**config.mk**
```make
export PLATFORM = ihp-sg13g2
export DESIGN_NAME = bus_reg_target
export DESIGN_NICKNAME = d
export VERILOG_FILES = /design/src/rtl/bus_reg_target.sv
export SDC_FILE = /design/constraint.sdc
export NUM_CORES = 1
export LEC_CHECK = 0
export BUFFER_PORTS_ARGS = -buffer_cell sg13g2_buf_2
export CORE_MARGIN = 18
export CORE_UTILIZATION = 50
export DETAILED_ROUTE_END_ITERATION = 10
export PLACE_DENSITY = 0.7
export REMOVE_ABC_BUFFERS = 1
export SYNTH_ARGS = -nofsm -noshare
export SYNTH_HDL_FRONTEND = slang
export SYNTH_SLANG_ARGS = --single-unit
```
**constraint.sdc**
```tcl
create_clock -name clk -period 1.4 [get_ports clk]
set_input_delay 0.21 -clock clk [delete_from_list [all_inputs] [get_ports clk]]
set_output_delay 0.21 -clock clk [all_outputs]
set_load 0.05 [all_outputs]
```
**src/rtl/bus_reg_target.sv**
```systemverilog
// bus_reg_target: byte-wide register file terminating the five-channel valid/ready bus
// Ports:
//   clk, rst                  clock, synchronous active-high reset
//   addr_read_bus_*           read address in (8-bit), ready out
//   data_read_bus_*           read data out (8-bit), one-cycle latency, 8'h00 if out of range
//   addr_write_bus_*          write address in, held until commit
//   data_write_bus_*          write data in, held until commit
//   resp_write_bus_*          write status out: 8'h00 OK, 8'h01 out of range
module bus_reg_target #(
  parameter int DEPTH = 16,
  parameter logic [7:0] RESET_VALUE = 8'h00
) (
  input  logic       clk,
  input  logic       rst,
  input  logic [7:0] addr_read_bus_data,
  input  logic       addr_read_bus_valid,
  output logic       addr_read_bus_ready,
  output logic [7:0] data_read_bus_data,
  output logic       data_read_bus_valid,
  input  logic       data_read_bus_ready,
  input  logic [7:0] addr_write_bus_data,
  input  logic       addr_write_bus_valid,
  output logic       addr_write_bus_ready,
  input  logic [7:0] data_write_bus_data,
  input  logic       data_write_bus_valid,
  output logic       data_write_bus_ready,
  output logic [7:0] resp_write_bus_data,
  output logic       resp_write_bus_valid,
  input  logic       resp_write_bus_ready
);
  localparam int AW = DEPTH > 1 ? $clog2(DEPTH) : 1;
  localparam logic [8:0] LIM = 9'(DEPTH);
  logic [7:0] r_mem [DEPTH];
  logic       r_aw_held, r_w_held, r_rd_valid, r_resp_valid;
  logic [7:0] r_aw_addr, r_w_data, r_rd_data, r_resp_data;
  logic       w_ar_fire, w_ar_in, w_aw_in, w_commit;
  assign addr_read_bus_ready  = !r_rd_valid || data_read_bus_ready;
  assign addr_write_bus_ready = !r_aw_held;
  assign data_write_bus_ready = !r_w_held;
  assign data_read_bus_valid  = r_rd_valid;
  assign data_read_bus_data   = r_rd_data;
  assign resp_write_bus_valid = r_resp_valid;
  assign resp_write_bus_data  = r_resp_data;
  assign w_ar_fire = addr_read_bus_valid && addr_read_bus_ready;
  assign w_ar_in   = {1'b0, addr_read_bus_data} < LIM;
  assign w_aw_in   = {1'b0, r_aw_addr} < LIM;
  // a pending response that is not being consumed stalls the commit
  assign w_commit  = r_aw_held && r_w_held && (!r_resp_valid || resp_write_bus_ready);
  always_ff @(posedge clk) begin
    if (rst) begin
      for (int i = 0; i < DEPTH; i++) r_mem[i] <= RESET_VALUE;
      r_aw_held    <= 1'b0;
      r_w_held     <= 1'b0;
      r_aw_addr    <= 8'h00;
      r_w_data     <= 8'h00;
      r_rd_valid   <= 1'b0;
      r_rd_data    <= 8'h00;
      r_resp_valid <= 1'b0;
      r_resp_data  <= 8'h00;
    end else begin
      // read samples the pre-commit contents, so a same-edge write returns the old value
      if (w_ar_fire) begin
        r_rd_valid <= 1'b1;
        r_rd_data  <= w_ar_in ? r_mem[addr_read_bus_data[AW-1:0]] : 8'h00;
      end else if (data_read_bus_ready) begin
        r_rd_valid <= 1'b0;
      end
      // commit needs both holds full, so it never coincides with a new accept
      if (w_commit) begin
        r_aw_held <= 1'b0;
      end else if (addr_write_bus_valid && !r_aw_held) begin
        r_aw_held <= 1'b1;
        r_aw_addr <= addr_write_bus_data;
      end
      if (w_commit) begin
        r_w_held <= 1'b0;
      end else if (data_write_bus_valid && !r_w_held) begin
        r_w_held <= 1'b1;
        r_w_data <= data_write_bus_data;
      end
      if (w_commit && w_aw_in) r_mem[r_aw_addr[AW-1:0]] <= r_w_data;
      if (w_commit) begin
        r_resp_valid <= 1'b1;
        r_resp_data  <= w_aw_in ? 8'h00 : 8'h01;
      end else if (resp_write_bus_ready) begin
        r_resp_valid <= 1'b0;
      end
    end
  end
endmodule

```
**ihp-sg13g2_excerpts/config.mk**
```make
# Excerpt of ihp-sg13g2/config.mk
# A value set with ?= is a default, which the design's own settings replace.
export DONT_USE_CELLS += \
sg13g2_lgcp_1 \
sg13g2_sighold \
sg13g2_slgcp_1 \
sg13g2_dfrbp_2
export MIN_ROUTING_LAYER    ?= Metal2
export MAX_ROUTING_LAYER    ?= Metal5
```
**ihp-sg13g2_excerpts/tech.lef**
```lef
# Excerpt of ihp-sg13g2/lef/sg13g2_tech.lef
LAYER Metal2
  TYPE ROUTING ;
  DIRECTION VERTICAL ;
  PITCH 0.48 ;
  WIDTH 0.20 ;
END Metal2
LAYER Metal3
  TYPE ROUTING ;
  DIRECTION HORIZONTAL ;
  PITCH 0.42 ;
  WIDTH 0.20 ;
END Metal3
LAYER Metal4
  TYPE ROUTING ;
  DIRECTION VERTICAL ;
  PITCH 0.48 ;
  WIDTH 0.20 ;
END Metal4
LAYER Metal5
  TYPE ROUTING ;
  DIRECTION HORIZONTAL ;
  PITCH 0.42 ;
  WIDTH 0.20 ;
END Metal5
# Excerpt of ihp-sg13g2/lef/sg13g2_stdcell.lef
SITE CoreSite
  CLASS CORE ;
  SIZE 0.48 BY 3.78 ;
END CoreSite
```
**ihp-sg13g2_excerpts/setRC.tcl**
```tcl
# Excerpt of ihp-sg13g2/setRC.tcl
# kohm/um and pF/um, for estimates until the routed wires are extracted.
set_layer_rc -layer Metal2 -resistance 2.53519E-03 -capacitance 1.69121E-04
set_layer_rc -layer Metal3 -resistance 1.54329E-03 -capacitance 1.82832E-04
set_layer_rc -layer Metal4 -resistance 6.31424E-04 -capacitance 1.66454E-04
set_layer_rc -layer Metal5 -resistance 6.84051E-04 -capacitance 8.57431E-05
set_wire_rc -signal -resistance 2.07259E-03 -capacitance 1.73072E-04
set_wire_rc -clock -resistance 2.48603E-03 -capacitance 1.44812E-04
```
**ihp-sg13g2_excerpts/cells.lib**
```liberty
/* Parts of the Liberty data used for synthesis and timing (excerpt, values as in the source). It
   holds, for a selection of cell families, the type with the most instances after synthesis of the
   first run. Some cells of the worst setup path after synthesis of the first run are included. Some
   of that path's arcs have their delay table, with only the index points near the path's slews and
   loads. The other tables are samples, cut to their first index points. Everything else is left
   out. */
/* ihp-sg13g2/lib/sg13g2_stdcell_typ_1p20V_25C.lib */
library (sg13g2_stdcell_typ_1p20V_25C) {
  delay_model : table_lookup;
  capacitive_load_unit (1,pf);
  leakage_power_unit : "1pW";
  time_unit : "1ns";
  voltage_unit : "1V";
  nom_temperature : 25;
  nom_voltage : 1.2;
  operating_conditions (sg13g2_stdcell_typ_1p20V_25C) {
    process : 1;
    temperature : 25;
    voltage : 1.2;
  }
  lu_table_template (TIMING_DELAY_7x7ds1) {
    variable_1 : input_net_transition;
    variable_2 : total_output_net_capacitance;
  }
  power_lut_template (passive_POWER_7x1ds1) {
    variable_1 : input_transition_time;
  }
  cell (sg13g2_and4_1) {
    area : 14.5152;
    pin (X) {
      direction : "output";
      function : "(A*B*C*D)";
      timing () {
        related_pin : "C";
        timing_sense : positive_unate;
        timing_type : combinational;
        cell_fall (TIMING_DELAY_7x7ds1) {
          index_1 ("0.3294, 0.6408, 1.263");
          index_2 ("0.001, 0.0234");
          values ( \
            "0.177515, 0.241537", \
            "0.231594, 0.303285", \
            "0.2974, 0.38138" \
          );
        }
      }
    }
    pin (A) {
      direction : "input";
      capacitance : 0.00236977;
    }
    pin (B) {
      direction : "input";
      capacitance : 0.00249579;
    }
    pin (C) {
      direction : "input";
      capacitance : 0.00249119;
    }
    pin (D) {
      direction : "input";
      capacitance : 0.00249915;
    }
  }
  cell (sg13g2_buf_1) {
    area : 7.2576;
    cell_leakage_power : 110.317;
    pin (X) {
      direction : "output";
      function : "A";
      timing () {
        related_pin : "A";
        timing_sense : positive_unate;
        timing_type : combinational;
        cell_fall (TIMING_DELAY_7x7ds1) {
          index_1 ("0.0186, 0.0966, 0.174");
          index_2 ("0.001, 0.0234, 0.039, 0.0648");
          values ( \
            "0.0526983, 0.107891, 0.142774, 0.200168", \
            "0.0854813, 0.142136, 0.177085, 0.234525", \
            "0.105421, 0.163464, 0.198522, 0.256115" \
          );
        }
      }
    }
    pin (A) {
      direction : "input";
      capacitance : 0.00226339;
    }
  }
  cell (sg13g2_dfrbpq_1) {
    area : 48.9888;
    cell_leakage_power : 510.516;
    pin (Q) {
      direction : "output";
      function : "IQ";
      timing () {
        related_pin : "CLK";
        timing_sense : non_unate;
        timing_type : rising_edge;
        cell_rise (TIMING_DELAY_7x7ds1) {
          index_1 ("0.0186, 0.0966");
          index_2 ("0.0234, 0.039, 0.0648");
          values ( \
            "0.221556, 0.264872, 0.336742", \
            "0.259702, 0.303134, 0.374646" \
          );
        }
      }
    }
    pin (CLK) {
      direction : "input";
      capacitance : 0.00276968;
      internal_power () {
        rise_power (passive_POWER_7x1ds1) {
          index_1 ("0.0186, 0.0966, 0.174");
          values ( \
            "0.0110468, 0.0106605, 0.0106869" \
          );
        }
      }
    }
    pin (D) {
      direction : "input";
      capacitance : 0.00141962;
    }
    pin (RESET_B) {
      direction : "input";
      capacitance : 0.00508666;
    }
    ff (IQ,IQN) {
      clear : "RESET_B'";
      clocked_on : "CLK";
      next_state : "D";
    }
  }
  cell (sg13g2_mux2_1) {
    area : 18.144;
    cell_leakage_power : 246.339;
    pin (X) {
      direction : "output";
      function : "(!S*A0)+(S*A1)";
    }
    pin (A0) {
      direction : "input";
      capacitance : 0.00278055;
    }
    pin (A1) {
      direction : "input";
      capacitance : 0.00288461;
    }
    pin (S) {
      direction : "input";
      capacitance : 0.00505031;
    }
  }
  cell (sg13g2_nand2b_1) {
    area : 9.072;
    pin (Y) {
      direction : "output";
      function : "!(!A_N*B)";
      timing () {
        related_pin : "B";
        timing_sense : negative_unate;
        timing_type : combinational;
        cell_fall (TIMING_DELAY_7x7ds1) {
          index_1 ("0.174, 0.3294");
          index_2 ("0.0234, 0.039, 0.0648");
          values ( \
            "0.198831, 0.266945, 0.37446", \
            "0.24977, 0.326231, 0.441276" \
          );
        }
      }
    }
    pin (A_N) {
      direction : "input";
      capacitance : 0.00224218;
    }
    pin (B) {
      direction : "input";
      capacitance : 0.00302537;
    }
  }
  cell (sg13g2_nand3_1) {
    area : 9.072;
    pin (Y) {
      direction : "output";
      function : "!(A*B*C)";
      timing () {
        related_pin : "C";
        timing_sense : negative_unate;
        timing_type : combinational;
        cell_fall (TIMING_DELAY_7x7ds1) {
          index_1 ("0.0186, 0.0966");
          index_2 ("0.001, 0.0234");
          values ( \
            "0.0571511, 0.192513", \
            "0.0828929, 0.223763" \
          );
        }
      }
    }
    pin (A) {
      direction : "input";
      capacitance : 0.00287977;
    }
    pin (B) {
      direction : "input";
      capacitance : 0.00300949;
    }
    pin (C) {
      direction : "input";
      capacitance : 0.00297917;
    }
  }
  cell (sg13g2_nor2b_1) {
    area : 9.072;
    cell_leakage_power : 130.258;
    pin (Y) {
      direction : "output";
      function : "!(A+!B_N)";
    }
    pin (A) {
      direction : "input";
      capacitance : 0.00292348;
    }
    pin (B_N) {
      direction : "input";
      capacitance : 0.00226593;
    }
  }
}
```
Cells and area after synthesis of the first run, for the excerpt's cell types --
Cells by type:
- dfrbpq_1 | count 157, total area 7691.2 um^2
- mux2_1 | count 144, total area 2612.7 um^2
- nor2b_1 | count 136, total area 1233.8 um^2
- buf_1 | count 55, total area 399.2 um^2
- nand3_1 | count 28, total area 254.0 um^2
- and4_1 | count 1, total area 14.5 um^2
- nand2b_1 | count 1, total area 9.1 um^2
- other types (17) | count 146, total area 2269.8 um^2
- total | count 668, total area 14484.4 um^2

Slew, load and delay along the worst setup path after synthesis of the first run --
No wires, ideal clock.
Launch: kind register -> register, launch clock arrival 0.0000 ns
Arc by arc:
- dfrbpq_1 | arc CLK to Q, edges rise to rise, input transition 0.0000 ns, fanout 2, load 0.0531 pF, cell delay 0.2952 ns
- nand2b_1 | arc B to Y, edges rise to fall, input transition 0.2223 ns, fanout 4, load 0.0584 pF, cell delay 0.3682 ns
- and4_1 | arc C to X, edges fall to fall, input transition 0.3464 ns, fanout 1, load 0.0022 pF, cell delay 0.1840 ns
- buf_1 | arc A to X, edges fall to fall, input transition 0.0310 ns, fanout 7, load 0.0194 pF, cell delay 0.1036 ns
- buf_1 | arc A to X, edges fall to fall, input transition 0.0684 ns, fanout 10, load 0.0290 pF, cell delay 0.1422 ns
- nand3b_1 | arc B to Y, edges fall to rise, input transition 0.0967 ns, fanout 1, load 0.0031 pF, cell delay 0.0645 ns
- nand3_1 | arc C to Y, edges rise to fall, input transition 0.0466 ns, fanout 1, load 0.0014 pF, cell delay 0.0690 ns
End of the path: data arrival time 1.2267 ns, required time 1.2743 ns, setup slack 0.0476 ns

==> results of run 1 <==
-- per-layer routing --
metal	part of all wire (%)	vias up	wire, um	global-route usage (%)
Metal1	-	2823	-	-
Metal4	0.91	0	233	0.0837
Metal2	54	2428	13800	20.7
Metal5	0	-	0	0
Metal3	45	55	11400	13.5
-- what timing repair did --
| action | in CTS | in global routing |
|---|---|---|
| hold buffers | 3 | 3 |
| endpoints found under the hold margin | 3 | 3 |
| setup buffers | 0 | 2 |
| endpoints found under the setup margin | 0 | 69 |
| resized for setup | 0 | 3 |
-- final cells by class --
cell class                 instances  area (sq um)  share of cell area, %
clock buffer                      49          1500                   8.43
clock inverter                     3          16.3                 0.0915
multi-input combinational        430          6110                   34.3
timing repair buffer             133          1300                   7.31
tie                              164          1190                   6.67
sequential                       157          7690                   43.1
inverter                           4          21.8                  0.122
-- through the flow --
stage | area, sq um | TNS, ns | utilization, %
2_1_floorplan | 15000 | -27.24 | -
3_3_place_gp | 16200 | -0.225 | 57.3
3_5_place_dp | 16200 | -0.630 | 57.3
4_1_cts | 17800 | 0 | 62.8
5_1_grt | 17800 | -0.000392 | 63.1
6_report | 17800 | 0 | 63.1
-- power by group --
group | internal (mW) | switching, mW
registers | 6.12 | 0.0276
logic | 0.202 | 0.271
clock network | 3.39 | 1.50
total | 9.72 | 1.80
-- worst max path at each step --
stage,endpoint,slack (ns),cells past startpoint
final,r_mem[15][4]$_SDFFCE_PN0P_,0.11,7
after global routing,r_mem[13][1]$_SDFFCE_PN0P_,-0.0004,7
after detailed placement,r_mem[15][4]$_SDFFCE_PN0P_,-0.07,7
after global placement,r_mem[3][4]$_SDFFCE_PN0P_,-0.03,7
after CTS,r_mem[9][4]$_SDFFCE_PN0P_,0.08,7
after floorplan,r_mem[12][0]$_SDFFCE_PN0P_,-0.28,4
-- placed cells by master, fill, tap and decap left out --
cell / instances
dfrbpq_1: 157
tiehi: 157
mux2_1: 144
nor2b_1: 136
buf_2: 53
buf_1: 53
nand2_1: 42
buf_8: 37
mux4_1: 32
nand3_1: 28
a21oi_1: 18
buf_4: 17
buf_16: 16
nand3b_1: 8
inv_1: 7
nor2_1: 7
tielo: 7
dlygate4sd3_1: 6
nand4_1: 4
nor3_1: 4
nand2b_1: 1
and2_1: 1
or4_1: 1
nand2_2: 1
nor4_2: 1
nor4_1: 1
and4_1: 1
-- kinds of logic after synthesis --
logic type	after synthesis	share of synthesized area (%)
buffers and inverters	79	4.63
other	2	0.100
flip-flops	157	53.1
multiplexers	176	26.5
AND/OR/NAND/NOR	236	14.6
AO/OA/AOI/OAI	18	1.13
-- synth_stat cells (all sizes together), types with 2 or more instances --
library cell and n:
a21oi 18, buf 75, dfrbpq 157, inv 4, mux2 144, mux4 32
nand2 43, nand3 28, nand3b 8, nand4 4, nor2 7, nor2b 136
nor3 4, nor4 2
-- flip-flops by register name (all words and copies together), names as in the netlist --
name,count
data_read_bus_data,8
data_read_bus_valid,1
r_aw_addr,8
r_aw_held,1
r_mem,128
r_w_data,8
r_w_held,1
resp_write_bus_data,1
resp_write_bus_valid,1
-- worst max-delay path, stage by stage (launching register included) --
cell and delay (ns):
dfrbpq_1 0.18, or4_1 0.23, nor4_2 0.14, buf_8 0.12
buf_1 0.08, nand4_1 0.12, buf_4 0.16, mux2_1 0.15
==> summary.md, run 1 <==
| Metric | Value |
|---|---|
| Wire length per cell | 27.1 um |
| Vias/cell | 5.64 |
| Min Clock Period, post-route | 1.29 ns |
| Dpl ws | -0.0715 ns |
| Worst hold slack | 0.0118 ns |
| Mapped Avg Cell Area | 21.7 sq um |
| Worst Hold Endpoint | r_w_data[1]$_SDFFE_PP0P_ |
| Final ANT Viol Nets | 0 |
| Worst VDD drop | 7.83 mV |
| Status | finished with violations |
| Final hold vios | 0 |
| WP data required | 1.65 ns |
| Hold path depth | 3 |
| Critical Path Source | r_aw_addr[6]$_SDFFE_PP0P_ |
| Setup slack, reg-to-reg | 0.11 ns |
| Post-synthesis register bit count | 157 |
| FP Rows | 44 |
| Num ports | 52 |
| Synth warn | 1 |
| Mapped Cells | 668 |
| Share of post-route cells with drive strength above 1 | 13.3% |
| Total grt overflow | 0 |
| Most used flip-flop cell after synthesis | dfrbpq_1 |
| Final Max Tran Viols | 0 |
| Deepest clock path buffer count | 3 |
| Fin worst setup slack | 0.109 ns |
| Die width | 206 um |
| CTS Sinks | 157 |
| Total power | 11.5 mW |
| Critical Path End Type | flop |
| Fmax | 774 MHz |
| Placed Cells | 880 |
| TritonCTS clock tree | built |
| Area grow syn2layout | 23.2% |
| Die area | 42500 sq um |
| Worst-margin pin slew | 0.329 ns |
| Worst-skew pair later-pin latency | 0.37 ns |
| Clock Tree Root | buf_8 |
| Violated checks | max-fanout violations |
| WS Path Type | flop to flop |
| Launch point of the worst reg-to-reg path | r_aw_addr[6]$_SDFFE_PP0P_ |
| DRC Markers | 0 |
| First-pass GRT wire length | 40500 um |
| CTS Buf Count | 49 |
| Largest net degree at the start of global routing | 17 |
| DR iter-0 viols | 237 |
| Post-Layout Cell Count | 940 |
| WL final | 25500 um |
| Reg2reg path depth | 7 |
| Top-area cell type share of the netlist area | 53.1% |
| Max-fanout violation count | 1 |
| Fin crit share | 92.2% |
| Hpwl dp | 18900 um |
| Crit path max fanout | 8 |
| Vias | 5306 |
| Starting Density | 51.3% |
| Deepest level of the CTS H-tree | 5 |
| Mapped Area | 14500 sq um |
| PortBufs | 44 |
| R2R Path End | r_mem[15][4]$_SDFFCE_PN0P_ |
| Slew headroom | 86.9% |
| Leading area contributor after synthesis | dfrbpq_1 |
| First drt pass iteration count | 4 |
| Ranking of synthesized cells by area | dfrbpq_1 (53%), mux2_1 (18%), nor2b_1 (8.5%) |
| Final setup violation count | 0 |
| Critical Path Start Type | flop |
| Number of fill cells in the layout | 1355 |
| Total GRT Usage | 8.38% |
| Initial antenna violation count | 0 |
| CORE AREA | 28300 sq um |
| N_taps | 0 |
| Layout Skew | 0.00740 ns |
| P_leak | 772 nW |
| Clock slew at reported path FFs | 0.03 ns |
| PwrDens | 646 nW/um^2 |
| Post-synthesis sequential area ratio | 53.1% |
| Hold_sp | data_write_bus_data[1] |
| CP arrival | 1.55 ns |
| Worst hold path class | input port to flop |
| Vias in the first global route | 5869 |
| Die span in y | 206 um |
| Synth unique cells | 24 |
| Max Cap Viol | 0 |
| Nets | 970 |
| Number of antenna diodes | 0 |
| Final Wtd Congestion | 0.502 |
Power figures use the tool's default switching activity.
==> run 2, diff against run 1 <==
--- a/config.mk
+++ b/config.mk
@@ -5,11 +5,12 @@
 export SDC_FILE = /design/constraint.sdc
 export NUM_CORES = 1
 export LEC_CHECK = 0
+export ABC_AREA = 1
 export BUFFER_PORTS_ARGS = -buffer_cell sg13g2_buf_2
 export CORE_MARGIN = 18
 export CORE_UTILIZATION = 50
 export DETAILED_ROUTE_END_ITERATION = 10
-export PLACE_DENSITY = 0.7
+export PLACE_DENSITY = 0.69
 export REMOVE_ABC_BUFFERS = 1
 export SYNTH_ARGS = -nofsm -noshare
 export SYNTH_HDL_FRONTEND = slang
==> run 2 against run 1 <==
Compared with the run above: the run still ends with max-fanout violations unresolved; power rose by 1.8%; first-iteration DRC count increased by 44%; global-route usage up 1.1 points; synthesized area rose by 9.4%; die area up 7.8%; sequential cell count unchanged; register-to-register slack got worse by 0.04 ns; critical path type unchanged.
==> summary.md, run 2 <==
| Metric | Value |
|---|---|
| Vias | 7423 |
| Mapped Cells | 1097 |
| List of most frequent post-synthesis cells | nand2_1 (270), nand3_1 (218), dfrbpq_1 (157) |
| Mapped Avg Cell Area | 14.4 sq um |
| Commonest non-fill, non-tap cell in the layout | nand2_1 |
| Most common cell in the synthesized netlist | nand2_1 |
| Multi-input gate area | 6220 sq um |
| Leading area contributor after synthesis | dfrbpq_1 |
| Initial antenna violation count | 0 |
| Number of fill cells in the layout | 1684 |
| Final ANT Viol Nets | 0 |
| Crit path max fanout | 8 |
| End-of-flow core utilization | 62.4% |
| Post-Layout Cell Count | 1424 |
| Total negative slack | 0 ns |
| P_leak | 824 nW |
| Total grt overflow | 0 |
| Dpl cell area | 17400 sq um |
| Most frequent cells in the layout | nand2_1 (270), nand3_1 (218), dfrbpq_1 (157), tiehi (157), nand2b_1 (136) |
| Die span in y | 214 um |
| N_taps | 0 |
| Num ports | 52 |
| Area grow syn2layout | 21.6% |
| CTS Sinks | 157 |
| Die width | 214 um |
| Nets | 1454 |
| Status | finished with violations |
| Clock slew at reported path FFs | 0.03 ns |
| Wire length per cell | 22.2 um |
| Total GRT Usage | 9.45% |
| Total power | 11.7 mW |
| Number of flip-flops in the largest register | 128 |
| Fin crit share | 94.8% |
| Mapped Area | 15900 sq um |
| Vias in the first global route | 7649 |
| WL final | 31600 um |
| Worst hold path class | input port to flop |
| CORE AREA | 30900 sq um |
| Top-area cell type share of the netlist area | 48.5% |
| Deepest level of the CTS H-tree | 5 |
| DR iter-0 viols | 341 |
| Final Max Tran Viols | 0 |
| Worst-skew pair later-pin latency | 0.38 ns |
| Synth unique cells | 23 |
| Critical Path Start Type | flop |
| First-pass GRT wire length | 49500 um |
| PwrDens | 609 nW/um^2 |
| Share of post-route cells with drive strength above 1 | 10.5% |
| TritonCTS clock tree | built |
| DRC Markers | 0 |
| Most used flip-flop cell after synthesis | dfrbpq_1 |
| Final instance area | 19300 sq um |
| Min Clock Period, post-route | 1.33 ns |
| Largest net degree at the start of global routing | 17 |
| FP Rows | 46 |
| Ranking of synthesized cells by area | dfrbpq_1 (49%), nand3_1 (12%), nand2_1 (12%) |
| Post-synthesis register bit count | 157 |
| Layout Skew | 0.0169 ns |
| Fin worst setup slack | 0.0731 ns |
| Final hold vios | 0 |
| First drt pass iteration count | 4 |
| Worst hold slack | 0.0594 ns |
| CTS Buf Count | 49 |
| CP arrival | 1.59 ns |
| Register area | 7690 sq um |
| WS Path Type | flop to flop |
| Max-fanout violation count | 1 |
| Final Wtd Congestion | 0.480 |
| WP data required | 1.66 ns |
| Number of antenna diodes | 0 |
| PortBufs | 44 |
| Slew headroom | 87.2% |
| Clock Tree Root | buf_8 |
| Reg with most FFs | r_mem |
| Worst-margin pin slew | 0.322 ns |
| Critical Path End Type | flop |
| Synth warn | 1 |
| Worst VDD drop | 9.73 mV |
| Final setup violation count | 0 |
| Violated checks | max-fanout violations |
| Post-synthesis sequential area ratio | 48.5% |
| Vias/cell | 5.21 |
| Fmax | 754 MHz |
| Placed Cells | 1350 |
| Starting Density | 51.3% |
| Deepest clock path buffer count | 3 |
| Setup slack, reg-to-reg | 0.07 ns |
| Die area | 45800 sq um |
| Dpl ws | -0.0459 ns |
| Max Cap Viol | 0 |
| Hpwl dp | 24200 um |
[run 2: path summary, 6_finish.rpt]
check | startpoint | to | depth (start not counted)
setup / recovery | r_aw_addr[6]$_SDFFE_PP0P_ | r_mem[0][5]$_SDFFCE_PN0P_ | 8
hold / removal | addr_write_bus_data[1] | r_aw_addr[1]$_SDFFE_PP0P_ | 3
setup reg to reg | r_aw_addr[6]$_SDFFE_PP0P_ | r_mem[0][5]$_SDFFCE_PN0P_ | 8
hold reg to reg | r_mem[9][2]$_SDFFCE_PN0P_ | r_mem[9][2]$_SDFFCE_PN0P_ | 2
[run 2: logic make-up after synthesis]
| group | Yosys count | share of synthesized area [%] |
|---|---|---|
| DFF | 157 | 48.5 |
| and+or+nand+nor | 670 | 35.5 |
| other | 2 | 0.0916 |
| buffers and inverters | 202 | 12.1 |
| AOI/OAI and AO/OA | 66 | 3.78 |
[run 2: layer usage]
metal / wire, um / GRT usage, % / vias up
Metal5: 0 / 0 / -
Metal4: 898 / 0 / 0
Metal3: 14300 / 15.8 / 118
Metal2: 16400 / 22.6 / 3243
Metal1: - / - / 4062
[run 2: final cells by class]
cell class                 instances  area share (%)
sequential                       157            39.9
multi-input combinational        736            32.3
timing repair buffer             212            10.7
clock buffer                      49            7.81
tie                              164            6.18
inverter                         103            3.04
clock inverter                     3          0.0848
[run 2: critical path, stage by stage, from the launching register on]
cell and delay (ns):
dfrbpq_1 0.18, nor4_2 0.19, nand2_2 0.11, nor3_2 0.11, buf_8 0.12, nand3_1 0.19, buf_1 0.17, nand2b_1 0.10
nand2_1 0.04
[run 2: power by group]
group	internal, mW	switching (mW)
registers	6.14	0.0353
clock network	3.39	1.51
logic	0.220	0.434
total	9.75	1.98
[run 2: what timing repair did]
| item | 4_1_cts | 5_1_grt |
|---|---|---|
| endpoints found under the setup margin | 0 | 17 |
| hold endpoints to repair | 16 | 3 |
| resized for setup | 0 | 3 |
| setup buffers | 0 | 3 |
| hold buffers | 16 | 3 |
==> run 3, diff against run 2 <==
--- a/config.mk
+++ b/config.mk
@@ -11,7 +11,6 @@
 export CORE_UTILIZATION = 50
 export DETAILED_ROUTE_END_ITERATION = 10
 export PLACE_DENSITY = 0.69
-export REMOVE_ABC_BUFFERS = 1
 export SYNTH_ARGS = -nofsm -noshare
 export SYNTH_HDL_FRONTEND = slang
 export SYNTH_SLANG_ARGS = --single-unit
==> run 3 against run 2 <==
Compared with the run above: the flow still finishes with violations (max-fanout violations); combinational power increased by 0.6%; sequential power barely moved; setup slack gained 0.014 ns; clock-buffer cell count is the same; wire length increased by 3.2%; critical path depth increased by 7; fmax up 1.0%; final cell count rose by 0.70%; register-to-register slack about the same; sequential share of layout area fell by 0.21 points; non-clock buffer count grew 10; clock power up 0.8%; largest power group unchanged.
==> summary.md, run 3 (same netlist as run 2, synthesis figures left out) <==
| Metric | Value |
|---|---|
| Status | finished with violations |
| Violated checks | max-fanout violations |
| Internal power | 9.75 mW |
| GR Layer Usage Metal4 | 0.222% |
| Commonest non-fill, non-tap cell in the layout | nand2_1 |
| Largest net degree at the start of global routing | 17 |
| Dpl ws | -0.202 ns |
| First-pass GRT wire length | 49900 um |
| Max Cap Viol | 0 |
| Die width | 214 um |
| Hpwl dp | 24400 um |
| P_leak | 827 nW |
| Fin crit share | 93.8% |
| Area grow syn2layout | 22.2% |
| TritonCTS clock tree | built |
| Deepest clock path buffer count | 3 |
| Initial antenna violation count | 0 |
| CP arrival | 1.56 ns |
| Die area | 45800 sq um |
| Vias in the first global route | 7558 |
| PwrDens | 608 nW/um^2 |
| Fmax | 761 MHz |
| Global-route Metal2 utilization | 23.9% |
| Post-Layout Cell Count | 1434 |
| N_taps | 0 |
| Final Wtd Congestion | 0.494 |
| CP dominant cell by count | buf_1 |
| Placed Cells | 1351 |
| Worst-skew pair later-pin latency | 0.37 ns |
| CP cell instances | nor2b_2, buf_1, buf_1, buf_1, buf_1, buf_1, buf_1, buf_1, buf_1, buf_1, buf_1, buf_1, buf_1, inv_1, a21oi_1 |
| Worst VDD drop | 16.7 mV |
| Final setup violation count | 0 |
| Grt peak-use layer | Metal2 |
| Min Clock Period, post-route | 1.31 ns |
| DRC Markers | 0 |
| Number of fill cells in the layout | 1658 |
| Critical Path Start Type | flop |
| Final hold vios | 0 |
| Sequential share of power | 52.4% |
| Total GRT Usage | 9.50% |
| Dpl cell area | 17400 sq um |
| WP data required | 1.64 ns |
| Vias/cell | 5.27 |
| Final ANT Viol Nets | 0 |
| Metal3 usage | 14.9% |
| Crit path buffers/inverters | 13 |
| Vias | 7558 |
| WL final | 32600 um |
| First drt pass iteration count | 5 |
| Number of flip-flops in the largest register | 128 |
| CTS Sinks | 157 |
| RSZ-0062 raised after global routing | yes |
| Total power | 11.8 mW |
| CORE AREA | 30900 sq um |
| Most frequent cells in the layout | nand2_1 (270), nand3_1 (218), dfrbpq_1 (157), tiehi (157), nand2b_1 (136) |
| Final instance area | 19400 sq um |
| CP top delay family | buffers and inverters |
| Final Max Tran Viols | 0 |
| Worst hold path class | input port to flop |
| Total negative slack | 0 ns |
| DR iter-0 viols | 415 |
| Gate power share | 5.6% |
| Die span in y | 214 um |
| Clock slew at reported path FFs | 0.03 ns |
| WS Path Type | flop to flop |
| P_sw | 2.04 mW |
| Deepest level of the CTS H-tree | 5 |
| Share of post-route cells with drive strength above 1 | 10.7% |
| Reg with most FFs | r_mem |
| Slew headroom | 87.2% |
| Max-fanout violation count | 1 |
| Max stage delay on crit path | 0.18 ns |
| Starting Density | 51.3% |
| Total grt overflow | 0 |
| End-of-flow core utilization | 62.7% |
| Crit-path slowest cell | dfrbpq_1 |
| Crit path max fanout | 2 |
| Fin worst setup slack | 0.0868 ns |
| Critical Path End Type | flop |
| Wire length per cell | 22.7 um |
| Worst-margin pin slew | 0.321 ns |
| PortBufs | 44 |
| Clock power frac | 42.0% |
| FP Rows | 46 |
| Number of antenna diodes | 0 |
| Clock Tree Root | buf_8 |
| Worst hold slack | 0.0235 ns |
| CTS Buf Count | 49 |
| Nets | 1464 |
| Switching Share | 17.3% |
| Layout Skew | 0.00835 ns |
| Num ports | 52 |
## run 3: changes by cell type in the layout (fill, tap and decap cells not counted), sizes merged
| cell | previous run | this run |
|---|---|---|
| buf | 242 | 255 |
| dlygate4sd3 | 19 | 16 |
## run 3: path summary, 6_finish.rpt
kind / slack, ns / end / from / cells after the start
setup reg to reg: 0.09 / resp_write_bus_valid$_SDFFE_PP0P_ / resp_write_bus_valid$_SDFFE_PP0P_ / 15
hold reg to reg: 0.29 / r_mem[4][3]$_SDFFCE_PN0P_ / r_mem[4][3]$_SDFFCE_PN0P_ / 2
hold / removal: 0.02 / r_aw_addr[0]$_SDFFE_PP0P_ / addr_write_bus_data[0] / 3
setup / recovery: 0.09 / resp_write_bus_valid$_SDFFE_PP0P_ / resp_write_bus_valid$_SDFFE_PP0P_ / 15
## run 3: routing by layer
| layer | wire length, um | up-vias |
|---|---|---|
| Metal5 | 42 | - |
| Metal4 | 1090 | 4 |
| Metal1 | - | 4076 |
| Metal2 | 17500 | 3304 |
| Metal3 | 14000 | 174 |
## run 3: power by group through the flow
stage / Combinational, mW / Clock (mW) / Sequential, mW
final: 0.658 / 4.95 / 6.18
after global routing: 0.723 / 5.18 / 6.18
after CTS: 0.635 / 4.97 / 6.18
after detailed placement: 0.608 / 0 / 6.23
after global placement: 0.604 / 0 / 6.23
after floorplan: 0.390 / 0 / 6.21
## run 3: layout make-up
| type | instances | area [sq um] | share of cell area [%] |
|---|---|---|---|
| Sequential cell | 157 | 7690 | 39.7 |
| Tie cell | 164 | 1190 | 6.14 |
| Inverter | 103 | 586 | 3.03 |
| Clock buffer | 49 | 1500 | 7.77 |
| Timing Repair Buffer | 222 | 2160 | 11.1 |
| Clock inverter | 3 | 16.3 | 0.0843 |
| Multi-Input combinational cell | 736 | 6220 | 32.1 |
## run 3: repair_timing
item / in CTS / in global routing
hold endpoints to repair: 13 / 3
gates resized for setup: 0 / 6
setup buffers: 1 / 14
setup endpoints to repair: 45 / 23
hold buffers: 13 / 3
pin swaps: 1 / 12
## run 3: worst reg2reg max path, stage by stage, from the launching register on
cell and delay [ns]:
dfrbpq_1 0.18, nor2b_2 0.11, buf_1 0.07, buf_1 0.06, buf_1 0.07, buf_1 0.07, buf_1 0.06, buf_1 0.06
buf_1 0.07, buf_1 0.07, buf_1 0.06, buf_1 0.06, buf_1 0.06, buf_1 0.07, inv_1 0.03, a21oi_1 0.08
